<file path="config.mk">
export PLATFORM = ihp-sg13g2
export DESIGN_NAME = key_event_arbiter
export DESIGN_NICKNAME = d
export VERILOG_FILES = /design/src/rtl/key_event_arbiter.sv
export SDC_FILE = /design/constraint.sdc
export NUM_CORES = 1
export LEC_CHECK = 0
export BUFFER_PORTS_ARGS = -buffer_cell sg13g2_buf_4
export CELL_PAD_IN_SITES_DETAIL_PLACEMENT = 0
export CELL_PAD_IN_SITES_GLOBAL_PLACEMENT = 1
export CORE_MARGIN = 22
export CORE_UTILIZATION = 50
export CTS_CLUSTER_SIZE = 7
export DETAILED_ROUTE_END_ITERATION = 10
export GPL_TIMING_DRIVEN = 0
export HOLD_SLACK_MARGIN = 0.03
export PLACE_DENSITY = 0.87
export SYNTH_ARGS = -nofsm -noshare
export SYNTH_HDL_FRONTEND = slang
export SYNTH_SLANG_ARGS = --single-unit
</file>
<file path="constraint.sdc">
create_clock -name sys_clk -period 1.95 [get_ports sys_clk]
set_clock_uncertainty 0.2 [all_clocks]
set_input_delay 0.39 -clock sys_clk [delete_from_list [all_inputs] [get_ports sys_clk]]
set_output_delay 0.39 -clock sys_clk [all_outputs]
set_load 0.05 [all_outputs]
</file>
<file path="src/rtl/key_event_arbiter.sv">
// key_event_arbiter: synchronise and debounce three active-low keys, turn each
// debounced press into one event, and offer events round-robin on valid/ready.
`default_nettype none

module key_event_arbiter #(
  parameter int DB_CYCLES = 8,
  parameter int CNT_W     = 4
) (
  input  logic       sys_clk,
  input  logic       sys_rst_n,
  input  logic [2:0] key_n,
  output logic       evt_valid,
  input  logic       evt_ready,
  output logic [1:0] evt_code,
  output logic [2:0] held,
  output logic       overrun
);

  typedef enum logic {IDLE = 1'b0, OFFER = 1'b1} state_t;

  localparam logic [CNT_W-1:0] CNT_MAX = CNT_W'(DB_CYCLES - 1);

  state_t           state, state_next;
  logic [2:0]       sync1, sync2, stable, pending;
  logic [CNT_W-1:0] cnt [3];
  logic [2:0]       flip, press, clr;
  logic [1:0]       last, winner, cand1, cand2;
  logic             take, done;

  always_ff @(posedge sys_clk or negedge sys_rst_n) begin
    if (!sys_rst_n) begin
      sync1 <= 3'b111;
      sync2 <= 3'b111;
    end else begin
      sync1 <= key_n;
      sync2 <= sync1;
    end
  end

  // Any sample back at the stable level clears the run, so only an unbroken
  // run of DB_CYCLES differing samples moves the stable level.
  always_ff @(posedge sys_clk or negedge sys_rst_n) begin
    if (!sys_rst_n) begin
      stable <= 3'b111;
      for (int i = 0; i < 3; i++) cnt[i] <= '0;
    end else begin
      for (int i = 0; i < 3; i++) begin
        if (sync2[i] == stable[i]) begin
          cnt[i] <= '0;
        end else if (cnt[i] == CNT_MAX) begin
          stable[i] <= sync2[i];
          cnt[i]    <= '0;
        end else begin
          cnt[i] <= cnt[i] + CNT_W'(1);
        end
      end
    end
  end

  always_comb begin
    for (int i = 0; i < 3; i++) flip[i] = (sync2[i] != stable[i]) && (cnt[i] == CNT_MAX);
  end

  assign press = flip & stable;
  assign held  = ~stable;

  // Round-robin scan order: last+1, last+2, last (mod 3).
  always_comb begin
    cand1  = (last == 2'd2) ? 2'd0 : last + 2'd1;
    cand2  = (cand1 == 2'd2) ? 2'd0 : cand1 + 2'd1;
    winner = last;
    if (pending[cand1])      winner = cand1;
    else if (pending[cand2]) winner = cand2;
  end

  always_comb begin
    state_next = state;
    take       = 1'b0;
    done       = 1'b0;
    case (state)
      IDLE: begin
        if (pending != 3'b000) begin
          take       = 1'b1;
          state_next = OFFER;
        end
      end
      OFFER: begin
        if (evt_ready) begin
          done       = 1'b1;
          state_next = IDLE;
        end
      end
      default: state_next = IDLE;
    endcase
  end

  assign clr = take ? (3'b001 << winner) : 3'b000;

  always_ff @(posedge sys_clk or negedge sys_rst_n) begin
    if (!sys_rst_n) begin
      state     <= IDLE;
      pending   <= 3'b000;
      last      <= 2'd2;
      evt_valid <= 1'b0;
      evt_code  <= 2'd0;
      overrun   <= 1'b0;
    end else begin
      state   <= state_next;
      // A press landing on the same edge as the grant re-arms the key.
      pending <= (pending & ~clr) | press;
      overrun <= |(press & pending & ~clr);
      if (take) begin
        evt_code  <= winner;
        evt_valid <= 1'b1;
      end
      if (done) begin
        evt_valid <= 1'b0;
        last      <= evt_code;
      end
    end
  end

endmodule

`default_nettype wire

</file>
==> out/metrics.csv, run 1 <==
stage,metric,value,unit
sta,drv_fanout,0,
detailed_routing,viasPerCell,5.62,
placement,port-buffer-count,12,
die,start_util,53.7,%
layout,area_delta_synth_final,14.4,%
die,chipWidth,113,µm
worst_setup_path,crit_arrival,0.64,ns
worst_setup_path,endpoint_kind,output port,
cts,cts_root_buf,buf_2,
die,dieArea,12700,µm²
worst_setup_path,path_cells,buf_4,
layout,fin_cells,146,
layout,finish.utilization,61.4,%
detailed_routing,drc,0,
placement,dp_cells,133,
sta,rsz0062_at_grt,false,
sta,finalSetupTns,0,ns
global_route,grt_use_metal3,5.94,%
cts,numCtsBuffers,9,
yosys,ys_types,21,
power,finalPower,1.64,mW
yosys,syn-cell-area,2350,µm²
power,peakVddDrop,5910,µV
die,core_area,4380,µm²
yosys,ys_top_cells_by_area,"dfrbpq_1 65%, nor2_1 6.2%, mux2_1 3.9%, xnor2_1 3.7%, nand2_1 2.8%",
yosys,synth_compound_area_share,5.17,%
placement,gp_congestion,0.473,
yosys,ys_warn_count,1,
sta,min_period_over_period,62.9,%
global_route,use_metal4,0,%
yosys,syn_inst,117,
yosys,synth-simple-area-share,18.3,%
global_route,grt.overflow.total,0,
sta,finalMaxSlewViolations,0,
yosys,synth_area_per_cell,20.1,µm²
detailed_routing,wl,2980,µm
cts,clk_pin_slew_worst_paths,0.05,ns
global_route,top_usage_layer,Metal2,
power,p_per_area,611,nW/µm²
cts,htreeDepth,3,
worst_setup_path,critPathKind,reg -> out,
sta,period_needed,1.23,ns
cts,insertion_delay,0.23,ns
die,rows,17,
min_path,hp-class,in -> reg,
yosys,synth_nets,123,
global_route,grt_use_total,3.98,%
worst_setup_path,critPathMaxStageDelay,0.24,ns
global_route,grt_first_pass_wirelength,5260,µm
yosys,synth_top_area_share,64.6,%
yosys,synthMuxAreaShare,3.86,%
global_route,grt_max_degree,9,
sta,relSlewSlack,91.2,%
worst_setup_path,cp_slowest_cell,dfrbpq_1,
die,die_h,113,µm
worst_setup_path,worst_ep_required_time,1.36,ns
cts,cts_resized,0,
detailed_routing,first_iter_violations,43,
detailed_routing,via_count,821,
sta,hold_viol,0,
detailed_routing,dr.pass1.iters,4,
flow_run,cap_viol_max_count,0,
sta,worst_pin_slew,0.221,ns
global_route,antenna_found_initial,0,
die,tapCellCount,0,
yosys,synth_comb_area_leader,simple AND/OR/NAND/NOR gates,
layout,drive_gt1_share,16.4,%
yosys,synthXorXnorAreaFrac,5.56,%
cts,cts_buffer_depth,2,
outcome,status,"complete, no violations",
cts,cts_sinks,31,
die,io_pins,13,
power,power_leakage,120,nW
detailed_routing,detail-route-antenna-nets,0,
sta,clock.fmax,0.815,GHz
cts,tritoncts,done,
worst_setup_path,path_buf_inv,1,
placement,hpwl,2230,µm
layout,antenna-diode-count,0,
layout,nNetsFinal,153,
sta,setup_viol,0,
worst_setup_path,crit_path_start_kind,flop,
global_route,grt_pass1_vias,919,
worst_setup_path,worstPathMaxFanout,4,
global_route,use_metal2,10.6,%
worst_setup_path,crit_family,flip-flops,
detailed_routing,wl_per_cell,20.4,µm
yosys,ys_ff_latch,31,
yosys,ys_seq_area_share,64.6,%
yosys,synth.largest_area_cell,dfrbpq_1,
==> where the power goes <==
part / switching, mW / total (mW) / internal (mW)
sequential: 0.0841 / 1.12 / 1.04
clock: 0.134 / 0.225 / 0.0916
combinational: 0.159 / 0.296 / 0.137
total: 0.377 / 1.64 / 1.27
==> kinds of logic after synthesis <==
group                     Yosys count
and+or+nand+nor                    49
DFF                                31
AOI/OAI and AO/OA                  12
buffers and inverters              11
xor gates and xnor gates            9
muxes                               5
==> timing repair <==
| action | 4_1_cts | 5_1_grt |
|---|---|---|
| setup buffers | 0 | 0 |
| hold endpoints to repair | 3 | 0 |
| hold buffers | 3 | 0 |
==> flip-flops by register name (all words and copies together) (netlist names) <==
signal     count
cnt           12
evt_code       2
evt_valid      1
last           2
overrun        1
pending        3
stable         3
state          1
sync1          3
sync2          3
==> cells in the final DEF, fill, tap and decap left out, types with 2 or more instances in the layout <==
| cell | Yosys | final |
|---|---|---|
| nand3_1 | 5 | 5 |
| a22oi_1 | 2 | 2 |
| xor2_1 | 3 | 3 |
| nand2_1 | 9 | 9 |
| or2_1 | 3 | 3 |
| dlygate4sd3_1 | 0 | 3 |
| nand2b_1 | 4 | 4 |
| buf_4 | 0 | 12 |
| inv_1 | 11 | 12 |
| buf_1 | 0 | 4 |
| nor2_1 | 20 | 20 |
| nor4_2 | 2 | 2 |
| a21oi_1 | 5 | 5 |
| buf_2 | 0 | 9 |
| xnor2_1 | 6 | 6 |
| mux2_1 | 5 | 5 |
| and2_1 | 2 | 2 |
| dfrbpq_1 | 31 | 31 |
| o21ai_1 | 3 | 3 |
==> per-layer routing <==
layer	up-vias	wire (µm)
Metal1	464	-
Metal2	353	1640
Metal3	4	1330
Metal4	0	9
Metal5	-	0
==> Yosys cell counts <==
cell and instances:
dfrbpq_1 31, nor2_1 20, inv_1 11, nand2_1 9, xnor2_1 6, a21oi_1 5
mux2_1 5, nand3_1 5, nand2b_1 4, o21ai_1 3, or2_1 3, xor2_1 3
a22oi_1 2, and2_1 2, nor4_2 2, a21o_1 1, a221oi_1 1, nand3b_1 1
nor2b_1 1, nor3_2 1, nor4_1 1
==> final timing paths <==
kind,start,to,slack (ns),cells after the start
max,stable[2],held[2],0.72,1
min in group asynchronous,sys_rst_n,state,0.38,2
min reg2reg,cnt[11],cnt[11],0.09,2
max reg2reg,pending[0],overrun,0.92,4
min,key_n[0],sync1[0],0.07,2
max in group asynchronous,sys_rst_n,cnt[9],0.88,3
==> per-stage QoR <==
step | hold slack [ns] | setup slack [ns] | instance area (µm²)
after CTS | 0.0597 | 0.704 | 2690
after global placement | -0.0147 | 0.897 | 2530
final | 0.0702 | 0.723 | 2690
after floorplan | -0.0164 | 0.999 | 2350
after detailed placement | -0.0131 | 0.625 | 2550
after global routing | 0.0326 | 0.666 | 2690
==> cell type report <==
cell class | count | area [µm²]
Fill cell | 221 | 1690
Timing Repair Buffer | 19 | 252
Sequential cell | 31 | 1520
Clock buffer | 9 | 81.6
Inverter | 11 | 59.9
Clock inverter | 1 | 5.44
Multi-Input combinational cell | 75 | 773
(Power assumes the default switching activity.)
==> run 2, diff against run 1 <==
ABC_AREA = 1   (was unset)
CORE_UTILIZATION = 46   (was 50)
PLACE_DENSITY = 0.82   (was 0.87)
clock period = 1.2 ns   (was 1.95 ns; I/O delays follow)
==> run 2 against run 1 <==
Net effect:
- sequential share of layout area shrank 2.4 points
- flip-flop and latch count is the same
- sequential power grew 65%
- clock-buffer cell count grew 6
- first-iteration DRC count shrank 23%
- power grew 83%
- combinational power grew 92%
- die area grew 3.8%
- highest routed layer unchanged
- register-to-register slack lost 0.84 ns
- utilization shrank 2.9 points
- design area grew 4.5%
- clock power grew to 2.6 times the previous value
==> out/metrics.csv, run 2 <==
stage,metric,value,unit,change
worst_setup_path,worstPathMaxFanout,4,,unchanged
worst_setup_path,r2r_setup_slack,0.08,ns,-0.84 ns
detailed_routing,first_iter_violations,33,,-23%
worst_setup_path,crit_path_start_kind,flop,,
sta,relSlewSlack,90.3,%,-0.84 points
worst_setup_path,crit_arrival,1.01,ns,+0.37 ns
yosys,synthTopCellsByCount,"31 x dfrbpq_1, 22 x inv_1, 15 x nor2_1, 9 x nand2_1, 9 x nand3_1",,
sta,min_period_over_period,93.4,%,
yosys,syn-cell-area,2300,µm²,-2.2%
min_path,hp-start,cnt[3],,
detailed_routing,dr.pass1.iters,4,,unchanged
yosys,ys_ff_latch,31,,unchanged
detailed_routing,viasPerCell,5.28,,-6.1%
yosys,ys.flop_type,dfrbpq_1,,
cts,tritoncts,done,,
yosys,synth.most_common_cell,dfrbpq_1,,
layout,antenna-diode-count,0,,unchanged
sta,period_needed,1.12,ns,
sta,drv_fanout,0,,unchanged
yosys,synth_area_per_cell,18.7,µm²,-7.0%
sta,worst_pin_slew,0.242,ns,+0.0210 ns
min_path,hold_end,cnt[3],,
power,finalPower,3.00,mW,+83%
sta,setup_viol,0,,unchanged
yosys,ys_seq_area_share,66.1,%,+1.5 points
layout,final_common_cell,dfrbpq_1,,
placement,port-buffer-count,12,,unchanged
min_path,holdPathStages,2,,unchanged
detailed_routing,detail-route-antenna-nets,0,,unchanged
worst_setup_path,reg2reg_from,stable[2],,
die,io_pins,13,,unchanged
cts,htreeDepth,3,,unchanged
cts,clk_pin_slew_worst_paths,0.04,ns,about the same
detailed_routing,wl,3170,µm,+6.4%
yosys,ys_warn_count,1,,unchanged
die,chipWidth,115,µm,+1.9%
worst_setup_path,endpoint_kind,flop,,
sta,rsz0062_at_grt,false,,
cts,cts_setup_buffers,0,,unchanged
global_route,antenna_found_initial,0,,unchanged
worst_setup_path,critPathKind,reg -> reg,,
cts,cts_root_buf,buf_4,,
global_route,grt_use_total,4.02,%,+0.039 points
sta,finalSetupTns,0,ns,unchanged
sta,hold_viol,0,,unchanged
placement,hpwl,2290,µm,+2.7%
die,tapCellCount,0,,unchanged
power,power_leakage,139,nW,+16%
yosys,synth.largest_area_cell,dfrbpq_1,,
global_route,grt_max_degree,9,,unchanged
layout,area_delta_synth_final,22.3,%,
detailed_routing,drc,0,,unchanged
yosys,synth_nets,129,,+4.9%
worst_setup_path,worst_ep_required_time,1.09,ns,-0.27 ns
flow_run,cap_viol_max_count,0,,unchanged
min_path,hp-class,reg -> reg,,
detailed_routing,via_count,861,,+4.9%
detailed_routing,wl_per_cell,19.5,µm,-4.7%
global_route,grt.overflow.total,0,,unchanged
die,dieArea,13200,µm²,+3.8%
cts,numCtsBuffers,9,,unchanged
sta,finalMaxSlewViolations,0,,unchanged
placement,gp_congestion,0.480,,+1.5%
layout,nNetsFinal,164,,+7.2%
yosys,syn_inst,123,,+5.1%
yosys,ys_types,19,,-9.5%
worst_setup_path,r2r_end,overrun,,
worst_setup_path,r2r_cells,5,,+1
power,peakVddDrop,10800,µV,+83%
outcome,status,"complete, no violations",,
layout,regMostFlops,cnt,,
cts,cts_sinks,31,,unchanged
die,die_h,115,µm,+1.9%
global_route,grt_pass1_vias,888,,-3.4%
yosys,ys_top_cells_by_area,"dfrbpq_1 66%, inv_1 5.2%, nor2_1 4.7%, nand3_1 3.6%, nand2_1 2.8%",,
die,rows,18,,+1
power,p_per_area,1070,nW/µm²,+75%
die,core_area,4800,µm²,+9.6%
layout,drive_gt1_share,20.2,%,+3.8 points
cts,cts_buffer_depth,2,,unchanged
yosys,synth_top_area_share,66.1,%,+1.5 points
layout,largest_register_ffs,12,,unchanged
cts,insertion_delay,0.22,ns,about the same
die,start_util,47.9,%,-5.8 points
layout,nFillCells,258,,+17%
sta,clock.fmax,0.892,GHz,
layout,layout_common_cells,"30 x dfrbpq_1, 23 x inv_1, 21 x buf_4, 15 x nor2_1, 11 x buf_1",,
global_route,grt_first_pass_wirelength,5300,µm,+0.82%
run 2: cell families (layout without fill, tap and decap cells):
group	count (synthesis)	in the layout	share of synthesized area [%]
buffers and inverters	23	63	5.52
and+or+nand+nor	50	50	18.5
xor gates and xnor gates	6	6	3.79
DFF	31	31	66.1
AOI/OAI and AO/OA	13	13	6.08
run 2: worst max-delay path: stages, from the launching register on:
cell	delay (ns)
dfrbpq_2	0.21
xor2_1	0.17
nand3_1	0.17
nor2_2	0.08
nand3_1	0.11
nand3_1	0.06
run 2: power breakdown:
part | internal, mW | total (mW) | switching, mW
clock network | 0.332 | 0.583 | 0.250
logic | 0.225 | 0.567 | 0.342
registers | 1.74 | 1.85 | 0.114
run 2: worst max path at each step:
stage	startpoint	end	slack [ns]	depth (start not counted)
2_1_floorplan	stable[1]	overrun	0.004	5
3_3_place_gp	stable[1]	overrun	0.09	5
4_1_cts	stable[1]	overrun	0.09	5
5_1_grt	stable[2]	overrun	0.004	5
3_5_place_dp	stable[2]	overrun	0.11	5
6_report	stable[2]	overrun	0.08	5
run 2: stage by stage:
step	area (µm²)	instances	hold slack, ns	setup slack (ns)	util (%)
3_3_place_gp	2470	135	-0.0155	0.0946	51.5
5_1_grt	2810	163	0.0946	0.00371	58.6
4_1_cts	2810	163	0.0771	0.0921	58.4
6_report	2810	163	0.0753	0.0791	58.6
2_1_floorplan	2300	123	-0.0164	0.00376	-
3_5_place_dp	2510	140	-0.0158	0.114	52.3
run 2: what timing repair did:
item,CTS,global route
endpoints found under the hold margin,8,0
setup endpoints to repair,0,1
resized for setup,0,1
hold buffers,7,0
run 2: cell type report:
type	count	area (µm²)	area share, %
clock buffer	15	174	6.19
inverter	23	127	4.52
sequential	31	1520	54.1
multi-input combinational	69	660	23.5
clock inverter	1	5.44	0.194
timing repair buffer	24	325	11.5
run 2: metal layers:
layer | track usage [%] | up-vias | wire length [µm]
Metal1 | - | 481 | -
Metal3 | 6.36 | 8 | 1380
Metal2 | 10.2 | 372 | 1720
Metal4 | 0 | 0 | 72
Metal5 | 0 | - | 0
==> run 3, diff against run 2 <==
CORE_UTILIZATION = 42   (was 46)
PLACE_DENSITY = 0.79   (was 0.82)
clock period = 1 ns   (was 1.2 ns; I/O delays follow)
==> run 3 against run 2 <==
Net effect:
- the run now ends with setup timing unresolved
- die area increased by 5.8%
- clock-buffer cell count shrank 1
- register-to-register slack got worse by 0.13 ns
- wire length grew 7.4%
- utilization fell by 2.3 points
- non-clock buffer count is 10 higher
- cell count grew 5.5%
- worst hold slack better by 0.0034 ns
- power grew 25%
- first-iteration DRC count rose by 15%
- largest power group unchanged
- highest routed layer unchanged
==> out/metrics.csv, run 3 (same netlist as run 2, synthesis figures left out) <==
stage,metric,value,unit,change
outcome,status,"finished, violations left",,
outcome,violations,setup timing,,
sta,finalMaxSlewViolations,0,,unchanged
sta,clock.fmax,0.949,GHz,+6.4%
flow_run,cap_viol_max_count,0,,unchanged
sta,layout_setup_ws,-0.0535,ns,-0.133 ns
detailed_routing,wl_per_cell,19.8,µm,+1.8%
worst_setup_path,r2r_end,overrun,,
global_route,grt_pass1_vias,936,,+5.4%
power,p_sw,0.899,mW,+27%
worst_setup_path,crit_path_start_kind,flop,,
power,p_int,2.85,mW,+24%
cts,cts_root_buf,buf_4,,
global_route,grt_max_degree,9,,unchanged
placement,placement.cell_area,2510,µm²,+0.14%
power,power_leakage,164,nW,+18%
cts,numCtsBuffers,9,,unchanged
power,combinationalPowerShare,21.6,%,+2.7 points
die,tapCellCount,0,,unchanged
worst_setup_path,worst_ep_required_time,0.90,ns,-0.19 ns
power,peakVddDrop,7120,µV,-34%
worst_setup_path,worstPathMaxFanout,4,,unchanged
power,seq_power_share,60.2,%,-1.5 points
sta,setup_viol,4,,+4
sta,drv_fanout,0,,unchanged
detailed_routing,viasPerCell,5.28,,about the same
detailed_routing,detail-route-antenna-nets,0,,unchanged
placement,port-buffer-count,12,,unchanged
global_route,antenna_found_initial,0,,unchanged
worst_setup_path,critPathKind,reg -> reg,,
sta,worst_pin_slew,0.209,ns,-0.0328 ns
sta,min_period_over_period,105,%,+12 points
global_route,grt_use_total,3.75,%,-0.26 points
detailed_routing,wl,3410,µm,+7.4%
die,dieArea,13900,µm²,+5.8%
detailed_routing,dr.pass1.iters,4,,unchanged
layout,area_delta_synth_final,29.1,%,
sta,hold_viol,0,,unchanged
cts,clk_pin_slew_worst_paths,0.04,ns,about the same
placement,hpwl,2230,µm,-2.6%
layout,layout_common_cells,"22 x dfrbpq_1, 21 x inv_1, 17 x buf_4, 16 x buf_1, 12 x nor2_1",,
min_path,hp-class,in -> async,,
power,swShare,23.9,%,+0.40 points
die,rows,19,,+1
placement,pre_cts_ws,-0.298,ns,-0.412 ns
worst_setup_path,r2r_cells,5,,unchanged
worst_setup_path,endpoint_kind,flop,,
cts,cts_buffer_depth,2,,unchanged
worst_setup_path,path_buf_inv,0,,unchanged
die,chipWidth,118,µm,+2.9%
detailed_routing,drc,0,,unchanged
sta,rsz0062_at_grt,true,,
power,p_per_area,1260,nW/µm²,+19%
worst_setup_path,crit_arrival,0.96,ns,-0.05 ns
die,core_area,5270,µm²,+9.9%
worst_setup_path,r2r_setup_slack,-0.05,ns,-0.13 ns
layout,antenna-diode-count,0,,unchanged
sta,finalSetupTns,-0.0920,ns,-0.0920 ns
layout,drive_gt1_share,31.4,%,+11 points
worst_setup_path,critPathMaxStageDelay,0.20,ns,about the same
layout,nNetsFinal,174,,+6.1%
layout,finish.utilization,56.3,%,-2.3 points
cts,tritoncts,done,,
layout,final_common_cell,dfrbpq_1,,
detailed_routing,first_iter_violations,38,,+15%
die,die_h,118,µm,+2.9%
worst_setup_path,path_cells,"xor2_1, nand3_1, nor2_2, nand3_1, nand3_1",,
cts,insertion_delay,0.22,ns,about the same
layout,regMostFlops,cnt,,
die,start_util,43.6,%,-4.3 points
worst_setup_path,cp-startpoint,stable[1],,
layout,largest_register_ffs,12,,unchanged
cts,cts_sinks,31,,unchanged
cts,htreeDepth,3,,unchanged
sta,relSlewSlack,91.7,%,+1.3 points
sta,period_needed,1.05,ns,-0.0674 ns
power,p_clk_share,18.2,%,-1.2 points
die,io_pins,13,,unchanged
global_route,grt_first_pass_wirelength,5430,µm,+2.4%
worst_setup_path,cp_slowest_cell,dfrbpq_2,,
placement,gp_congestion,0.492,,+2.5%
worst_setup_path,crit_family,simple AND/OR/NAND/NOR gates,,
detailed_routing,via_count,908,,+5.5%
worst_setup_path,crit_top_cell,nand3_1,,
global_route,grt.overflow.total,0,,unchanged
worst_setup_path,reg2reg_from,stable[1],,
sta,hold_ws,0.0787,ns,+0.00340 ns
layout,final_area,2970,µm²,+5.5%
run 3: worst max path at each step:
| stage | end | cells after the start |
|---|---|---|
| after floorplan | overrun | 5 |
| after global placement | overrun | 5 |
| after detailed placement | last[0] | 4 |
| after CTS | overrun | 5 |
| after global routing | overrun | 5 |
| final | overrun | 5 |
run 3: timing repair:
| item | 4_1_cts | 5_1_grt |
|---|---|---|
| endpoints found under the setup margin | 12 | 20 |
| setup buffers | 3 | 7 |
| hold buffers | 7 | 0 |
| pin swaps | 4 | 12 |
| hold endpoints to repair | 10 | 0 |
| gates resized for setup | 7 | 17 |
run 3: final cells by class:
class                           count  area (µm²)
Clock inverter                      1        5.44
Fill cell                         288        2310
Sequential cell                    31        1530
Inverter                           23         131
Clock buffer                       14         167
Multi-Input combinational cell     69         689
Timing Repair Buffer               34         441
run 3: worst register-to-register path, stage delays in order (launching register included):
cell	delay, ns
dfrbpq_2	0.20
xor2_1	0.17
nand3_1	0.14
nor2_2	0.09
nand3_1	0.09
nand3_1	0.05
run 3: layer usage:
layer | routed length, µm | GRT usage [%] | vias up
Metal1 | - | - | 501
Metal2 | 1980 | 9.62 | 401
Metal3 | 1410 | 5.87 | 6
Metal4 | 21 | 0 | 0
Metal5 | 0 | 0 | -
run 3: metrics by stage:
| stage | cells | total power, mW |
|---|---|---|
| 5_1_grt | 172 | 3.94 |
| 6_report | 172 | 3.75 |
| 4_1_cts | 165 | 3.64 |
| 2_1_floorplan | 123 | 2.68 |
| 3_3_place_gp | 135 | 2.88 |
| 3_5_place_dp | 140 | 2.91 |
run 3: power groups by stage:
stage / clock [mW] / combinational (mW) / sequential [mW]
final: 0.684 / 0.810 / 2.26
after global routing: 0.765 / 0.884 / 2.29
after CTS: 0.701 / 0.707 / 2.24
after detailed placement: 0 / 0.663 / 2.24
after global placement: 0 / 0.642 / 2.23
after floorplan: 0 / 0.341 / 2.34
